`src/rtl/parking_gate_pkg.sv`:
```
// Shared types and default constants for the parking-gate controller.
package parking_gate_pkg;

  typedef enum logic [2:0] {
    IDLE   = 3'd0,
    VERIFY = 3'd1,
    OPEN   = 3'd2,
    BLOCK  = 3'd3,
    LOCK   = 3'd4
  } state_t;

  localparam int DEF_PIN_W         = 16;
  localparam int DEF_MAX_ATTEMPTS  = 3;
  localparam int DEF_WARN_ATTEMPTS = 2;
  localparam int DEF_LOCK_CYCLES   = 64;

endpackage

```
`src/rtl/parking_lock_timer.sv`:
```
// Lockout down-counter: loaded on LOCK entry, counts while LOCK is held,
// and flags expiry in the last LOCK cycle so LOCK lasts exactly LOCK_CYCLES cycles.
module parking_lock_timer
  import parking_gate_pkg::*;
#(
  parameter int LOCK_CYCLES = DEF_LOCK_CYCLES
) (
  input  logic clk,
  input  logic rst,
  input  logic load,
  input  logic run,
  output logic expired
);

  localparam int CW = (LOCK_CYCLES > 1) ? $clog2(LOCK_CYCLES) : 1;

  logic [CW-1:0] cnt;

  always_ff @(posedge clk or posedge rst) begin
    if (rst) begin
      cnt <= '0;
    end else if (load) begin
      cnt <= CW'(LOCK_CYCLES - 1);
    end else if (run && (cnt != '0)) begin
      cnt <= cnt - CW'(1);
    end
  end

  assign expired = run && (cnt == '0);

endmodule

```
`src/rtl/parking_gate_ctrl.sv`:
```
// Parking-gate controller: PIN check, open/close, failed-try warning/lockout, tailgate block.
// Define PARKING_LOCK_TIMEOUT_EN to make LOCK time out after LOCK_CYCLES; otherwise only rst leaves LOCK.
module parking_gate_ctrl
  import parking_gate_pkg::*;
#(
  parameter int PIN_W         = DEF_PIN_W,
  parameter int MAX_ATTEMPTS  = DEF_MAX_ATTEMPTS,
  parameter int WARN_ATTEMPTS = DEF_WARN_ATTEMPTS,
  parameter int LOCK_CYCLES   = DEF_LOCK_CYCLES,
  parameter int ATT_W         = $clog2(MAX_ATTEMPTS + 1)
) (
  input  logic             clk,
  input  logic             rst,
  input  logic             s01,
  input  logic             s02,
  // pin_valid is a one-cycle strobe with no backpressure: pass is taken on the
  // edge where pin_valid is high, and only VERIFY and BLOCK look at it.
  input  logic             pin_valid,
  input  logic [PIN_W-1:0] pass,
  input  logic [PIN_W-1:0] rghtpss,
  output logic             gate,
  output logic             wrong_pin_alarm,
  output logic             lock_alarm,
  output logic             block_alarm,
  output logic [ATT_W-1:0] attempts,
  output state_t           state_dbg
);

  localparam logic [ATT_W-1:0] WARN_L = ATT_W'(WARN_ATTEMPTS);
  localparam logic [ATT_W-1:0] MAX_L  = ATT_W'(MAX_ATTEMPTS);

  if (MAX_ATTEMPTS < 1 || WARN_ATTEMPTS > MAX_ATTEMPTS || LOCK_CYCLES < 1) begin : g_bad_cfg
    $error("parking_gate_ctrl: invalid attempt/lock parameters");
  end

  state_t           state, state_n;
  logic [ATT_W-1:0] att_n, att_inc;
  logic             warn_n;
  logic             match;
  logic             lock_done;

  assign match     = (pass == rghtpss);
  assign att_inc   = attempts + ATT_W'(1);
  assign state_dbg = state;

`ifdef PARKING_LOCK_TIMEOUT_EN
  logic lock_load;

  assign lock_load = (state_n == LOCK) && (state != LOCK);

  parking_lock_timer #(
    .LOCK_CYCLES(LOCK_CYCLES)
  ) u_lock_timer (
    .clk    (clk),
    .rst    (rst),
    .load   (lock_load),
    .run    (state == LOCK),
    .expired(lock_done)
  );
`else
  assign lock_done = 1'b0;
`endif

  always_comb begin
    state_n = state;
    att_n   = attempts;
    warn_n  = wrong_pin_alarm;
    case (state)
      IDLE: begin
        if (s01) begin
          state_n = VERIFY;
          att_n   = '0;
        end
      end
      VERIFY: begin
        if (pin_valid) begin
          if (match) begin
            state_n = OPEN;
            att_n   = '0;
            warn_n  = 1'b0;
          end else begin
            att_n = att_inc;
            if (att_inc >= WARN_L) warn_n = 1'b1;
            // att_inc never exceeds MAX_L: VERIFY is only reached below MAX.
            if (att_inc == MAX_L) begin
              state_n = LOCK;
              warn_n  = 1'b1;
            end
          end
        end
      end
      OPEN: begin
        // Tailgating outranks the normal close.
        if (s01 && s02) state_n = BLOCK;
        else if (s02)   state_n = IDLE;
      end
      BLOCK: begin
        if (pin_valid && match) state_n = IDLE;
      end
      LOCK: begin
        if (lock_done) begin
          state_n = IDLE;
          att_n   = '0;
          warn_n  = 1'b0;
        end
      end
      default: begin
        state_n = IDLE;
        att_n   = '0;
        warn_n  = 1'b0;
      end
    endcase
  end

  // Outputs are registered from the next state so they line up with the state register.
  always_ff @(posedge clk or posedge rst) begin
    if (rst) begin
      state           <= IDLE;
      attempts        <= '0;
      wrong_pin_alarm <= 1'b0;
      gate            <= 1'b0;
      lock_alarm      <= 1'b0;
      block_alarm     <= 1'b0;
    end else begin
      state           <= state_n;
      attempts        <= att_n;
      wrong_pin_alarm <= warn_n;
      gate            <= (state_n == OPEN);
      lock_alarm      <= (state_n == LOCK);
      block_alarm     <= (state_n == BLOCK);
    end
  end

endmodule
```
`config.mk`:
```
export PLATFORM = ihp-sg13g2
export DESIGN_NAME = parking_gate_ctrl
export DESIGN_NICKNAME = d
export VERILOG_FILES = /design/src/rtl/parking_gate_pkg.sv /design/src/rtl/parking_lock_timer.sv /design/src/rtl/parking_gate_ctrl.sv
export SDC_FILE = /design/constraint.sdc
export NUM_CORES = 1
export LEC_CHECK = 0
export ABC_AREA = 1
export BUFFER_PORTS_ARGS = -buffer_cell sg13g2_buf_2
export CORE_AREA = 17 17 80 83
export DETAILED_ROUTE_END_ITERATION = 7
export DIE_AREA = 0 0 97 100
export PLACE_DENSITY = 0.7
export SLEW_MARGIN = 20
export SYNTH_ARGS = -nofsm -noshare
export SYNTH_HDL_FRONTEND = slang
export SYNTH_SLANG_ARGS = --single-unit
export TNS_END_PERCENT = 50
```
`constraint.sdc`:
```
create_clock -name clk -period 0.9 [get_ports clk]
set_clock_uncertainty 0.2 [all_clocks]
set_input_delay 0.135 -clock clk [delete_from_list [all_inputs] [get_ports clk]]
set_output_delay 0.135 -clock clk [all_outputs]
set_load 0.01 [all_outputs]
```
==> summary.txt, run 1 <==
Timing
  – Worst setup slack after layout: -133 ps
  – Count of pins over their slew limit: 0
  – Actual transition at the worst max-transition pin: 211 ps
  – Final count of hold timing violations: 0
  – Timing-limited maximum frequency: 0.968 GHz
  – Period Utilization, post-route: 115%
  – Final critical delay including setup and external delays: 1030 ps
  – Number of endpoints failing setup at the final stage: 10
  – Worst max-slew margin expressed relative to the limit: 91.6%
  – RSZ-0062 raised after global routing: true
  – Number of max-fanout violations in the final report: 0

Global routing
  – Metal3 Resource Use GR: 6.49%
  – Metal4 usage in global routing: 0%
  – Via count of the first global-routing pass: 727
  – Global route total overflow: 0
  – Global-route Metal2 utilization: 13.6%
  – Global-route usage over all layers: 4.75%
  – Global-route wire length before repair: 4800 um
  – Largest net degree at the start of global routing: 9
  – Number of antenna violations at the first check in global routing: 0
  – Most utilized layer in the global route result: Metal2

Place
  – Post-Place Setup Slack: -260 ps
  – Instance area at placement: 1690 um2
  – Port-buffer cells: 45
  – Final weighted congestion of routability-driven global placement: 0.590
  – Detailed-placement wirelength estimate: 2640 um

Die
  – # Taps: 0
  – Height of the die: 100 um
  – Die area: 9700 um2
  – Core Rows: 16
  – Floorplan die width: 97 um
  – Placeable core area: 3770 um2
  – Initial core utilization: 30.6%
  – Number of top-level pins: 46

Logic synthesis
  – Yosys warning total: 1
  – Flop and latch count out of synthesis: 8
  – Count of mapped cells out of synthesis: 85
  – Proportion of netlist area held by the largest area contributor: 34.0%
  – Number of distinct standard cells referenced by the synthesized netlist: 18
  – Top FF cell, synth: sg13g2_dfrbpq_1
  – Mapped cell area: 1150 um2
  – Dominant combinational cell family by area after synthesis: simple AND/OR/NAND/NOR gates
  – Fraction of the mapped netlist area in compound gates: 6.44%
  – Most used standard cells in the synthesized netlist: 17 x sg13g2_xnor2_1, 12 x sg13g2_nand2_1, 10 x sg13g2_inv_1, 8 x sg13g2_dfrbpq_1, 7 x sg13g2_nand2_2
  – Cell type with the highest aggregate area in the netlist: sg13g2_dfrbpq_1
  – Mux contribution to synthesized area: 0%
  – Top area cells in the synthesized netlist: sg13g2_dfrbpq_1 34%, sg13g2_xnor2_1 21%, sg13g2_nand2_1 7.5%
  – Post-synthesis simple-gate area fraction: 32.9%
  – Proportion of synthesized chip area in sequential cells: 34.0%
  – Syn Area/Cell: 13.6 um2
  – Most repeated cell in the gate-level netlist after synthesis: sg13g2_xnor2_1
  – Post-synthesis xor/xnor area fraction: 21.4%
  – Syn_nets: 122

Route
  – Mean number of vias per cell: 4.52
  – Total wirelength of the detailed-routed design: 3000 um
  – Detail Route Metal3 WL: 1170 um
  – Amount of wire on Metal4 after detailed routing: 65 um
  – Number of DRC markers in iteration 0: 40
  – Total iterations of the first detailed-routing run: 4
  – Metal2 wire length: 1770 um
  – Final routed DRC violation total: 0
  – Total number of vias: 682
  – Average detailed-routed wire length per instance: 19.9 um
  – Number of antenna-violating nets in the routed design: 0

Cells and area
  – Sequential cell area in the final layout: 399 um2
  – Multi-input gate area in the final layout: 753 um2
  – Final Core Density: 48.5%
  – # fillers: 246
  – Final design instance area without fill: 1830 um2
  – Final-stage net count: 190
  – Share of cells above drive strength 1: 57.0%
  – Synthesis-to-finish area growth: 58.5%
  – Total inserted antenna cells: 0

Setup path
  – Category of the worst setup path launch point: register
  – Worst path cell trace: nor3_2, a21oi_2, nand2b_2, nand2_2, nor2b_2
  – Critical Path Slowest Stage Cell: sg13g2_dfrbpq_2
  – Largest fanout of any net on the critical path: 5
  – Buf/Inv on CP: 0
  – Critical path start-end classification: reg -> reg
  – Critical path required time: 730 ps
  – Critical path arrival: 860 ps
  – Critical Path Stages: 5
  – CP peak stage delay: 220 ps
  – Category of the worst setup path capture point: register
  – Cell count of the worst reg-to-reg path: 5
  – Cell type group with the largest total delay on the critical path: simple AND/OR/NAND/NOR gates

Power and ir drop
  – Reported net switching power: 0.000455 W
  – Reg power frac: 44.0%
  – Clock group share of total power: 8.9%
  – Net Sw Frac: 30.3%
  – Design internal power: 0.00105 W
  – Part of the power in combinational logic: 47.1%
  – Total power density per cell area: 821 nW/um2
  – IR Drop Worst-Case VDD: 14,300 uV
  – Reported leakage power: 131 nW

Clock network
  – Sink count of the clock tree: 8
  – CTS Hold Bufs: 0
  – Worst-skew pair later-pin latency: 150 ps
  – Clock tree from TritonCTS: built
  – Reg clk slew, reported paths: 50 ps
  – Number of H-tree branching levels: 1
  – CTS Root Buffer Type: sg13g2_buf_2
  – Maximum buffer depth of the clock tree: 2
  – TritonCTS Buffers: 3

Run status
  – Status: complete, but fails checks
  – Failing checks: negative setup slack

Job
  – Max-capacitance violation count: 0

Min path
  – Type of the tightest min-delay check: in -> reg
  – Cell depth of the worst min-delay path: 4
## routing by layer
metal   part of all wire (%)  vias up
Metal5                     0        -
Metal1                     -      401
Metal3                    39        9
Metal2                    59      272
Metal4                   2.2        0
## cell type report
class / count / area share, %
Clock buffer: 3 / 1.49
Inverter: 10 / 3.57
Multi-Input combinational cell: 66 / 41.2
Sequential cell: 8 / 21.8
Timing Repair Buffer: 64 / 31.9
## power by group through the flow
stage / clock network [W] / logic [W] / registers, W
floorplan: 0 / 0.000330 / 0.000686
global placement: 0 / 0.000599 / 0.000656
detailed placement: 0 / 0.000620 / 0.000661
CTS: 0.000141 / 0.000694 / 0.000655
global route: 0.000159 / 0.000791 / 0.000668
finish: 0.000134 / 0.000707 / 0.000660
## state kept, by name (all words and copies together) (netlist names)
register,count
state_dbg,2
wrong_pin_alarm,1
attempts,2
block_alarm,1
gate,1
lock_alarm,1
## placed cells by master (no fill, tap or decap)
| master | instances |
|---|---|
| sg13g2_inv_1 | 6 |
| sg13g2_nand2_2 | 8 |
| sg13g2_buf_1 | 14 |
| sg13g2_and3_1 | 1 |
| sg13g2_o21ai_1 | 2 |
| sg13g2_nor3_2 | 1 |
| sg13g2_nor2_1 | 2 |
| sg13g2_dfrbpq_2 | 4 |
| sg13g2_xnor2_1 | 17 |
| sg13g2_nand2b_1 | 1 |
| sg13g2_a21oi_2 | 5 |
| sg13g2_dfrbpq_1 | 4 |
| sg13g2_nor2b_1 | 1 |
| sg13g2_nand2b_2 | 1 |
| sg13g2_inv_4 | 1 |
| sg13g2_buf_2 | 51 |
| sg13g2_nand3_1 | 5 |
| sg13g2_nand2_1 | 11 |
| sg13g2_nor2b_2 | 4 |
| sg13g2_a22oi_1 | 1 |
| sg13g2_buf_8 | 2 |
| sg13g2_inv_2 | 3 |
| sg13g2_nor2_2 | 6 |
## path summary, 6_finish.rpt
check                                             from                          end  slack [ps]
max reg2reg                       lock_alarm$_DFF_PP0_        block_alarm$_DFF_PP0_        -130
min reg2reg                wrong_pin_alarm$_DFFE_PP0P_  wrong_pin_alarm$_DFFE_PP0P_          90
max                               lock_alarm$_DFF_PP0_        block_alarm$_DFF_PP0_        -130
max in group asynchronous                          rst        block_alarm$_DFF_PP0_         320
min                                          pin_valid         lock_alarm$_DFF_PP0_          80
min in group asynchronous                          rst      attempts[0]$_DFFE_PP0P_         160
## tightest hold or removal path: stages
cell and delay, ps:
sg13g2_buf_2 70, sg13g2_nand3_1 60, sg13g2_buf_1 80, sg13g2_o21ai_1 60
## cells by family after synthesis
family / after synthesis
buf+inv: 11
flops: 8
compound gates: 8
simple gates: 41
xor+xnor: 17
## what timing repair did
action | CTS | global route
pin swaps | 3 | 8
setup buffers | 3 | 1
endpoints found under the setup margin | 11 | 14
gates resized for setup | 6 | 12
cloned | 0 | 0
## per-stage QoR
stage	power (W)	hold slack (ps)	cells	setup TNS [ps]
after detailed placement	0.00128	93.0	144	-1640
after floorplan	0.00102	67.9	85	-666
final	0.00150	83.2	151	-987
after CTS	0.00149	80.7	150	-1140
after global routing	0.00162	83.4	151	-1710
after global placement	0.00125	72.9	144	-1420
Power figures use the tool's default switching activity.
==> run 2, diff against run 1 <==
--- a/config.mk
+++ b/config.mk
@@ -7,9 +7,9 @@
 export LEC_CHECK = 0
 export ABC_AREA = 1
 export BUFFER_PORTS_ARGS = -buffer_cell sg13g2_buf_2
-export CORE_AREA = 17 17 80 83
+export CORE_AREA = 35 35 98 101
 export DETAILED_ROUTE_END_ITERATION = 7
-export DIE_AREA = 0 0 97 100
+export DIE_AREA = 0 0 133 136
 export PLACE_DENSITY = 0.7
 export SLEW_MARGIN = 20
 export SYNTH_ARGS = -nofsm -noshare
==> summary.txt, run 2 (synthesis gave the netlist of run 1 again) <==
Timing
  – Worst max-slew margin expressed relative to the limit: 91.5%
  – Number of endpoints failing setup at the final stage: 10
  – Worst setup slack after layout: -105 ps
  – Timing-limited maximum frequency: 0.995 GHz
  – Actual transition at the worst max-transition pin: 213 ps
  – Final critical delay including setup and external delays: 1000 ps
  – RSZ-0062 raised after global routing: true
  – Count of pins over their slew limit: 0
  – Number of max-fanout violations in the final report: 0
  – Final count of hold timing violations: 0
  – Period Utilization, post-route: 112%

Setup path
  – Launching instance or port of the critical path: lock_alarm$_DFF_PP0_
  – CP Capture Point: attempts[0]$_DFFE_PP0P_
  – Largest fanout of any net on the critical path: 5
  – Critical path start-end classification: reg -> reg
  – Category of the worst setup path launch point: register
  – Worst reg2reg endpoint: attempts[0]$_DFFE_PP0P_
  – R2r startpoint: lock_alarm$_DFF_PP0_
  – Cell count of the worst reg-to-reg path: 5
  – Worst reg2reg setup slack: -100 ps
  – Worst path cell trace: inv_2, a22oi_1, nor2b_2, a21oi_2, o21ai_1
  – Category of the worst setup path capture point: register
  – Critical path required time: 730 ps
  – CP peak stage delay: 220 ps
  – Critical path arrival: 830 ps
  – Critical Path Slowest Stage Cell: sg13g2_dfrbpq_2

Die
  – # Taps: 0
  – Initial core utilization: 30.3%
  – Core Rows: 16
  – Number of top-level pins: 46
  – Die area: 18,100 um2
  – Height of the die: 136 um
  – Floorplan die width: 133 um
  – Placeable core area: 3800 um2

Run status
  – Status: complete, but fails checks
  – Failing checks: negative setup slack

Clock network
  – Sink count of the clock tree: 8
  – CTS Hold Bufs: 0
  – Number of H-tree branching levels: 1
  – CTS Root Buffer Type: sg13g2_buf_2
  – Worst-skew pair later-pin latency: 150 ps
  – Maximum buffer depth of the clock tree: 2
  – Clock tree from TritonCTS: built
  – Reg clk slew, reported paths: 50 ps
  – TritonCTS Buffers: 3

Route
  – Total wirelength of the detailed-routed design: 3910 um
  – Total iterations of the first detailed-routing run: 4
  – Average detailed-routed wire length per instance: 26.6 um
  – Number of antenna-violating nets in the routed design: 0
  – Final routed DRC violation total: 0
  – Number of DRC markers in iteration 0: 45
  – Total number of vias: 667
  – Mean number of vias per cell: 4.54

Cells and area
  – Final-stage net count: 186
  – # fillers: 241
  – Share of cells above drive strength 1: 52.4%
  – Final Core Density: 48.2%
  – Sequential cell area in the final layout: 397 um2
  – Filler-free cell count of the finished design: 147
  – Synthesis-to-finish area growth: 58.8%
  – Most frequent standard cell in the layout excluding fill and tap cells: sg13g2_buf_2
  – Multi-input gate area in the final layout: 728 um2
  – Total inserted antenna cells: 0
  – Commonest cells after routing, fill and taps aside: 46 x sg13g2_buf_2, 17 x sg13g2_xnor2_1, 12 x sg13g2_nand2_1, 12 x sg13g2_buf_1

Global routing
  – Global route total overflow: 0
  – Most utilized layer in the global route result: Metal2
  – Metal4 usage in global routing: 0%
  – Global-route wire length before repair: 5280 um
  – Number of antenna violations at the first check in global routing: 0
  – Via count of the first global-routing pass: 671
  – Global-route usage over all layers: 2.89%
  – Global-route Metal2 utilization: 7.45%
  – Metal3 Resource Use GR: 4.46%
  – Largest net degree at the start of global routing: 9

Place
  – Port-buffer cells: 45
  – Post-Place Setup Slack: -237 ps
  – Placed Cells: 142
  – Final weighted congestion of routability-driven global placement: 0.560
  – Detailed-placement wirelength estimate: 3500 um

Min path
  – Type of the tightest min-delay check: in -> reg
  – Cell depth of the worst min-delay path: 3

Power and ir drop
  – Reported leakage power: 134 nW
  – IR Drop Worst-Case VDD: 8170 uV
  – Total power density per cell area: 792 nW/um2

Job
  – Max-capacitance violation count: 0
[run 2: cell types whose count changed in the layout (fill, tap and decap cells not counted), moves of 2 or more]
cell | before | now
sg13g2_a21oi_1 | 0 | 4
sg13g2_a21oi_2 | 5 | 1
sg13g2_buf_1 | 14 | 12
sg13g2_buf_2 | 51 | 46
sg13g2_buf_8 | 2 | 4
[run 2: how the worst min path moves through the flow]
| stage | from | to | slack (ps) |
|---|---|---|---|
| after global placement | wrong_pin_alarm$_DFFE_PP0P_ | wrong_pin_alarm$_DFFE_PP0P_ | 70 |
| final | pin_valid | lock_alarm$_DFF_PP0_ | 20 |
| after detailed placement | wrong_pin_alarm$_DFFE_PP0P_ | wrong_pin_alarm$_DFFE_PP0P_ | 70 |
| after CTS | pin_valid | lock_alarm$_DFF_PP0_ | 10 |
| after global routing | pin_valid | lock_alarm$_DFF_PP0_ | 20 |
| after floorplan | pin_valid | lock_alarm$_DFF_PP0_ | 70 |
[run 2: timing repair]
action	CTS	global route
endpoints found under the setup margin	11	13
pin swaps	1	13
endpoints found under the hold margin	0	0
resized for setup	3	10
setup buffers	1	1
[run 2: area by class of cell]
cell class	count	share of cell area, %
Clock buffer	3	1.49
Inverter	10	3.47
Multi-Input combinational cell	66	39.7
Sequential cell	8	21.7
Timing Repair Buffer	60	33.7
[run 2: stage by stage]
step	power, W	cell area, um2	hold WS (ps)	TNS (ps)
4_1_cts	0.00144	1720	9.73	-784
3_5_place_dp	0.00129	1680	74.3	-1580
6_report	0.00145	1830	16.0	-664
2_1_floorplan	0.00102	1180	67.9	-666
5_1_grt	0.00153	1830	18.5	-1190
3_3_place_gp	0.00126	1680	73.5	-1410
[run 2: worst max-delay path, delay by kind of cell, from the launching register on]
kind                   cells  cell delay [ps]
buffers and inverters      1               50
and+or+nand+nor            1              180
DFF                        1              220
AOI/OAI and AO/OA          3              230
[run 2: report_power, final]
part	internal [W]	switching, W	total (W)
Combinational	0.000346	0.000320	0.000666
Clock	0.0000657	0.0000680	0.000134
Sequential	0.000612	0.0000398	0.000651
[run 2: per-layer routing]
| metal | share of wire (%) | routed length [um] | vias up |
|---|---|---|---|
| Metal2 | 59 | 2290 | 265 |
| Metal4 | 0.95 | 37 | 0 |
| Metal3 | 40 | 1580 | 8 |
| Metal5 | 0 | 0 | - |
| Metal1 | - | - | 394 |
==> run 3, diff against run 2 <==
--- a/config.mk
+++ b/config.mk
@@ -5,12 +5,11 @@
 export SDC_FILE = /design/constraint.sdc
 export NUM_CORES = 1
 export LEC_CHECK = 0
-export ABC_AREA = 1
 export BUFFER_PORTS_ARGS = -buffer_cell sg13g2_buf_2
 export CORE_AREA = 35 35 98 101
 export DETAILED_ROUTE_END_ITERATION = 7
 export DIE_AREA = 0 0 133 136
-export PLACE_DENSITY = 0.7
+export PLACE_DENSITY = 0.69
 export SLEW_MARGIN = 20
 export SYNTH_ARGS = -nofsm -noshare
 export SYNTH_HDL_FRONTEND = slang
==> summary.txt, run 3 <==
Run status
  – Status: complete, but fails checks
  – Failing checks: negative hold slack, negative setup slack

Setup path
  – Buf/Inv on CP: 1
  – Critical path required time: 740 ps
  – Critical path start-end classification: in -> reg
  – Critical path arrival: 940 ps
  – Critical Path Slowest Stage Cell: sg13g2_nor4_2
  – Category of the worst setup path launch point: input port
  – Critical Path Stages: 6
  – CP peak stage delay: 220 ps
  – Category of the worst setup path capture point: register
  – Cell count of the worst reg-to-reg path: 5
  – Largest fanout of any net on the critical path: 4
  – Cell type group with the largest total delay on the critical path: simple AND/OR/NAND/NOR gates
  – Worst path cell trace: buf_2, xnor2_1, nand4_1, nor4_2, and2_2, a21o_1

Place
  – Placed Cells: 148
  – Final weighted congestion of routability-driven global placement: 0.573
  – Detailed-placement wirelength estimate: 3740 um
  – Port-buffer cells: 45

Route
  – Amount of wire on Metal4 after detailed routing: 24 um
  – Total number of vias: 751
  – Metal2 wire length: 2030 um
  – Mean number of vias per cell: 4.94
  – Average detailed-routed wire length per instance: 27.4 um
  – Number of antenna-violating nets in the routed design: 0
  – Total iterations of the first detailed-routing run: 4
  – Total wirelength of the detailed-routed design: 4160 um
  – Final routed DRC violation total: 0
  – Number of DRC markers in iteration 0: 10
  – Detail Route Metal3 WL: 2110 um

Die
  – # Taps: 0
  – Die area: 18,100 um2
  – Initial core utilization: 29.3%
  – Placeable core area: 3800 um2
  – Core Rows: 16
  – Number of top-level pins: 46
  – Floorplan die width: 133 um
  – Height of the die: 136 um

Timing
  – RSZ-0062 raised after global routing: true
  – Timing-limited maximum frequency: 0.903 GHz
  – Number of endpoints failing setup at the final stage: 9
  – Number of max-fanout violations in the final report: 0
  – Period Utilization, post-route: 123%
  – Final count of hold timing violations: 1
  – Actual transition at the worst max-transition pin: 211 ps
  – Hold slack final: -13.2 ps
  – Worst max-slew margin expressed relative to the limit: 91.6%
  – Count of pins over their slew limit: 0
  – Worst setup slack after layout: -207 ps
  – Final critical delay including setup and external delays: 1110 ps

Logic synthesis
  – Most repeated cell in the gate-level netlist after synthesis: sg13g2_xnor2_1
  – Cell type with the highest aggregate area in the netlist: sg13g2_dfrbpq_1
  – Syn Area/Cell: 14.5 um2
  – Yosys warning total: 1
  – Most used standard cells in the synthesized netlist: 16 x sg13g2_xnor2_1, 8 x sg13g2_dfrbpq_1, 8 x sg13g2_nand2_1, 7 x sg13g2_o21ai_1, 6 x sg13g2_nand4_1
  – Syn_nets: 114
  – Number of distinct standard cells referenced by the synthesized netlist: 20
  – Top area cells in the synthesized netlist: sg13g2_dfrbpq_1 35%, sg13g2_xnor2_1 21%, sg13g2_nand4_1 5.9%
  – Proportion of netlist area held by the largest area contributor: 35.1%
  – Proportion of synthesized chip area in sequential cells: 35.1%
  – Count of mapped cells out of synthesis: 77
  – Mapped cell area: 1120 um2
  – Top FF cell, synth: sg13g2_dfrbpq_1
  – Flop and latch count out of synthesis: 8

Clock network
  – Reg clk slew, reported paths: 40 ps
  – Clock tree from TritonCTS: built
  – Sink count of the clock tree: 8
  – Maximum buffer depth of the clock tree: 2
  – Worst-skew pair later-pin latency: 150 ps
  – Number of H-tree branching levels: 1
  – TritonCTS Buffers: 3
  – CTS Root Buffer Type: sg13g2_buf_2

Global routing
  – Global-route usage over all layers: 3.08%
  – Global-route wire length before repair: 5770 um
  – Largest net degree at the start of global routing: 9
  – Global route total overflow: 0
  – Number of antenna violations at the first check in global routing: 0
  – Via count of the first global-routing pass: 783

Min path
  – Type of the tightest min-delay check: in -> reg
  – Cell depth of the worst min-delay path: 3

Cells and area
  – # fillers: 228
  – Most frequent standard cell in the layout excluding fill and tap cells: sg13g2_buf_2
  – Share of cells above drive strength 1: 40.8%
  – Commonest cells after routing, fill and taps aside: 43 x sg13g2_buf_2, 24 x sg13g2_buf_1, 16 x sg13g2_xnor2_1
  – Final-stage net count: 191
  – Total inserted antenna cells: 0
  – Synthesis-to-finish area growth: 73.0%
  – Filler-free cell count of the finished design: 152

Power and ir drop
  – IR Drop Worst-Case VDD: 6590 uV
  – Reported leakage power: 132 nW
  – Total power density per cell area: 792 nW/um2
  – Total power after layout: 0.00153 W

Job
  – Max-capacitance violation count: 0
run 3: worst min-delay path: stages:
cell and delay [ps]:
sg13g2_buf_2 70, sg13g2_nand4_1 50, sg13g2_o21ai_1 50
run 3: power by group:
| group | switching [W] | internal (W) | total [W] |
|---|---|---|---|
| Sequential | 0.0000444 | 0.000618 | 0.000662 |
| Clock | 0.0000706 | 0.0000657 | 0.000136 |
| Combinational | 0.000354 | 0.000376 | 0.000731 |
run 3: layout make-up:
type	instances	area [um2]	share of cell area (%)
timing repair buffer	73	771	39.9
multi-input combinational	64	715	37.0
sequential	8	396	20.5
clock buffer	3	27.2	1.41
inverter	4	21.8	1.13
run 3: worst paths after layout:
kind / slack (ps) / endpoint / start
max in group asynchronous: 320 / block_alarm$_DFF_PP0_ / rst
min: -10 / block_alarm$_DFF_PP0_ / s02
max: -210 / gate$_DFF_PP0_ / pass[11]
min reg2reg: 110 / wrong_pin_alarm$_DFFE_PP0P_ / wrong_pin_alarm$_DFFE_PP0P_
max reg2reg: -140 / attempts[1]$_DFFE_PP0P_ / state_dbg[0]$_DFF_PP0_
min in group asynchronous: 160 / state_dbg[1]$_DFF_PP0_ / rst
run 3: timing repair:
action                     in CTS  in global routing
setup endpoints to repair      10                 13
gates resized for setup         8                 12
gates cloned                    0                  0
pin swaps                      11                  6
hold endpoints to repair        1                  1
setup buffers                   1                  0
run 3: kinds of logic (layout without fill, tap and decap cells):
family | Yosys count | in the layout | synth area share, %
AND/OR/NAND/NOR | 32 | 32 | 27.5
XOR/XNOR | 16 | 16 | 20.8
buffers and inverters | 5 | 80 | 2.60
AO/OA/AOI/OAI | 16 | 16 | 14.0
flip-flops | 8 | 8 | 35.1
run 3: stage by stage:
stage                     util (%)  worst slack (ps)  hold slack (ps)  TNS [ps]  area (um2)
after floorplan                  -              -214             40.2     -1420        1120
after global placement        45.0              -328             77.0     -2400        1710
after detailed placement      45.0              -368             89.7     -2700        1710
after CTS                     48.0              -189            -14.3     -1310        1830
after global routing          50.8              -253            -13.7     -1820        1930
final                         50.8              -207            -13.2     -1430        1930
run 3: metal layers:
layer	up-vias	track usage, %	share of wire (%)
Metal5	-	0	0
Metal2	319	6.77	49
Metal3	14	5.67	51
Metal1	418	-	-
Metal4	0	0	0.58
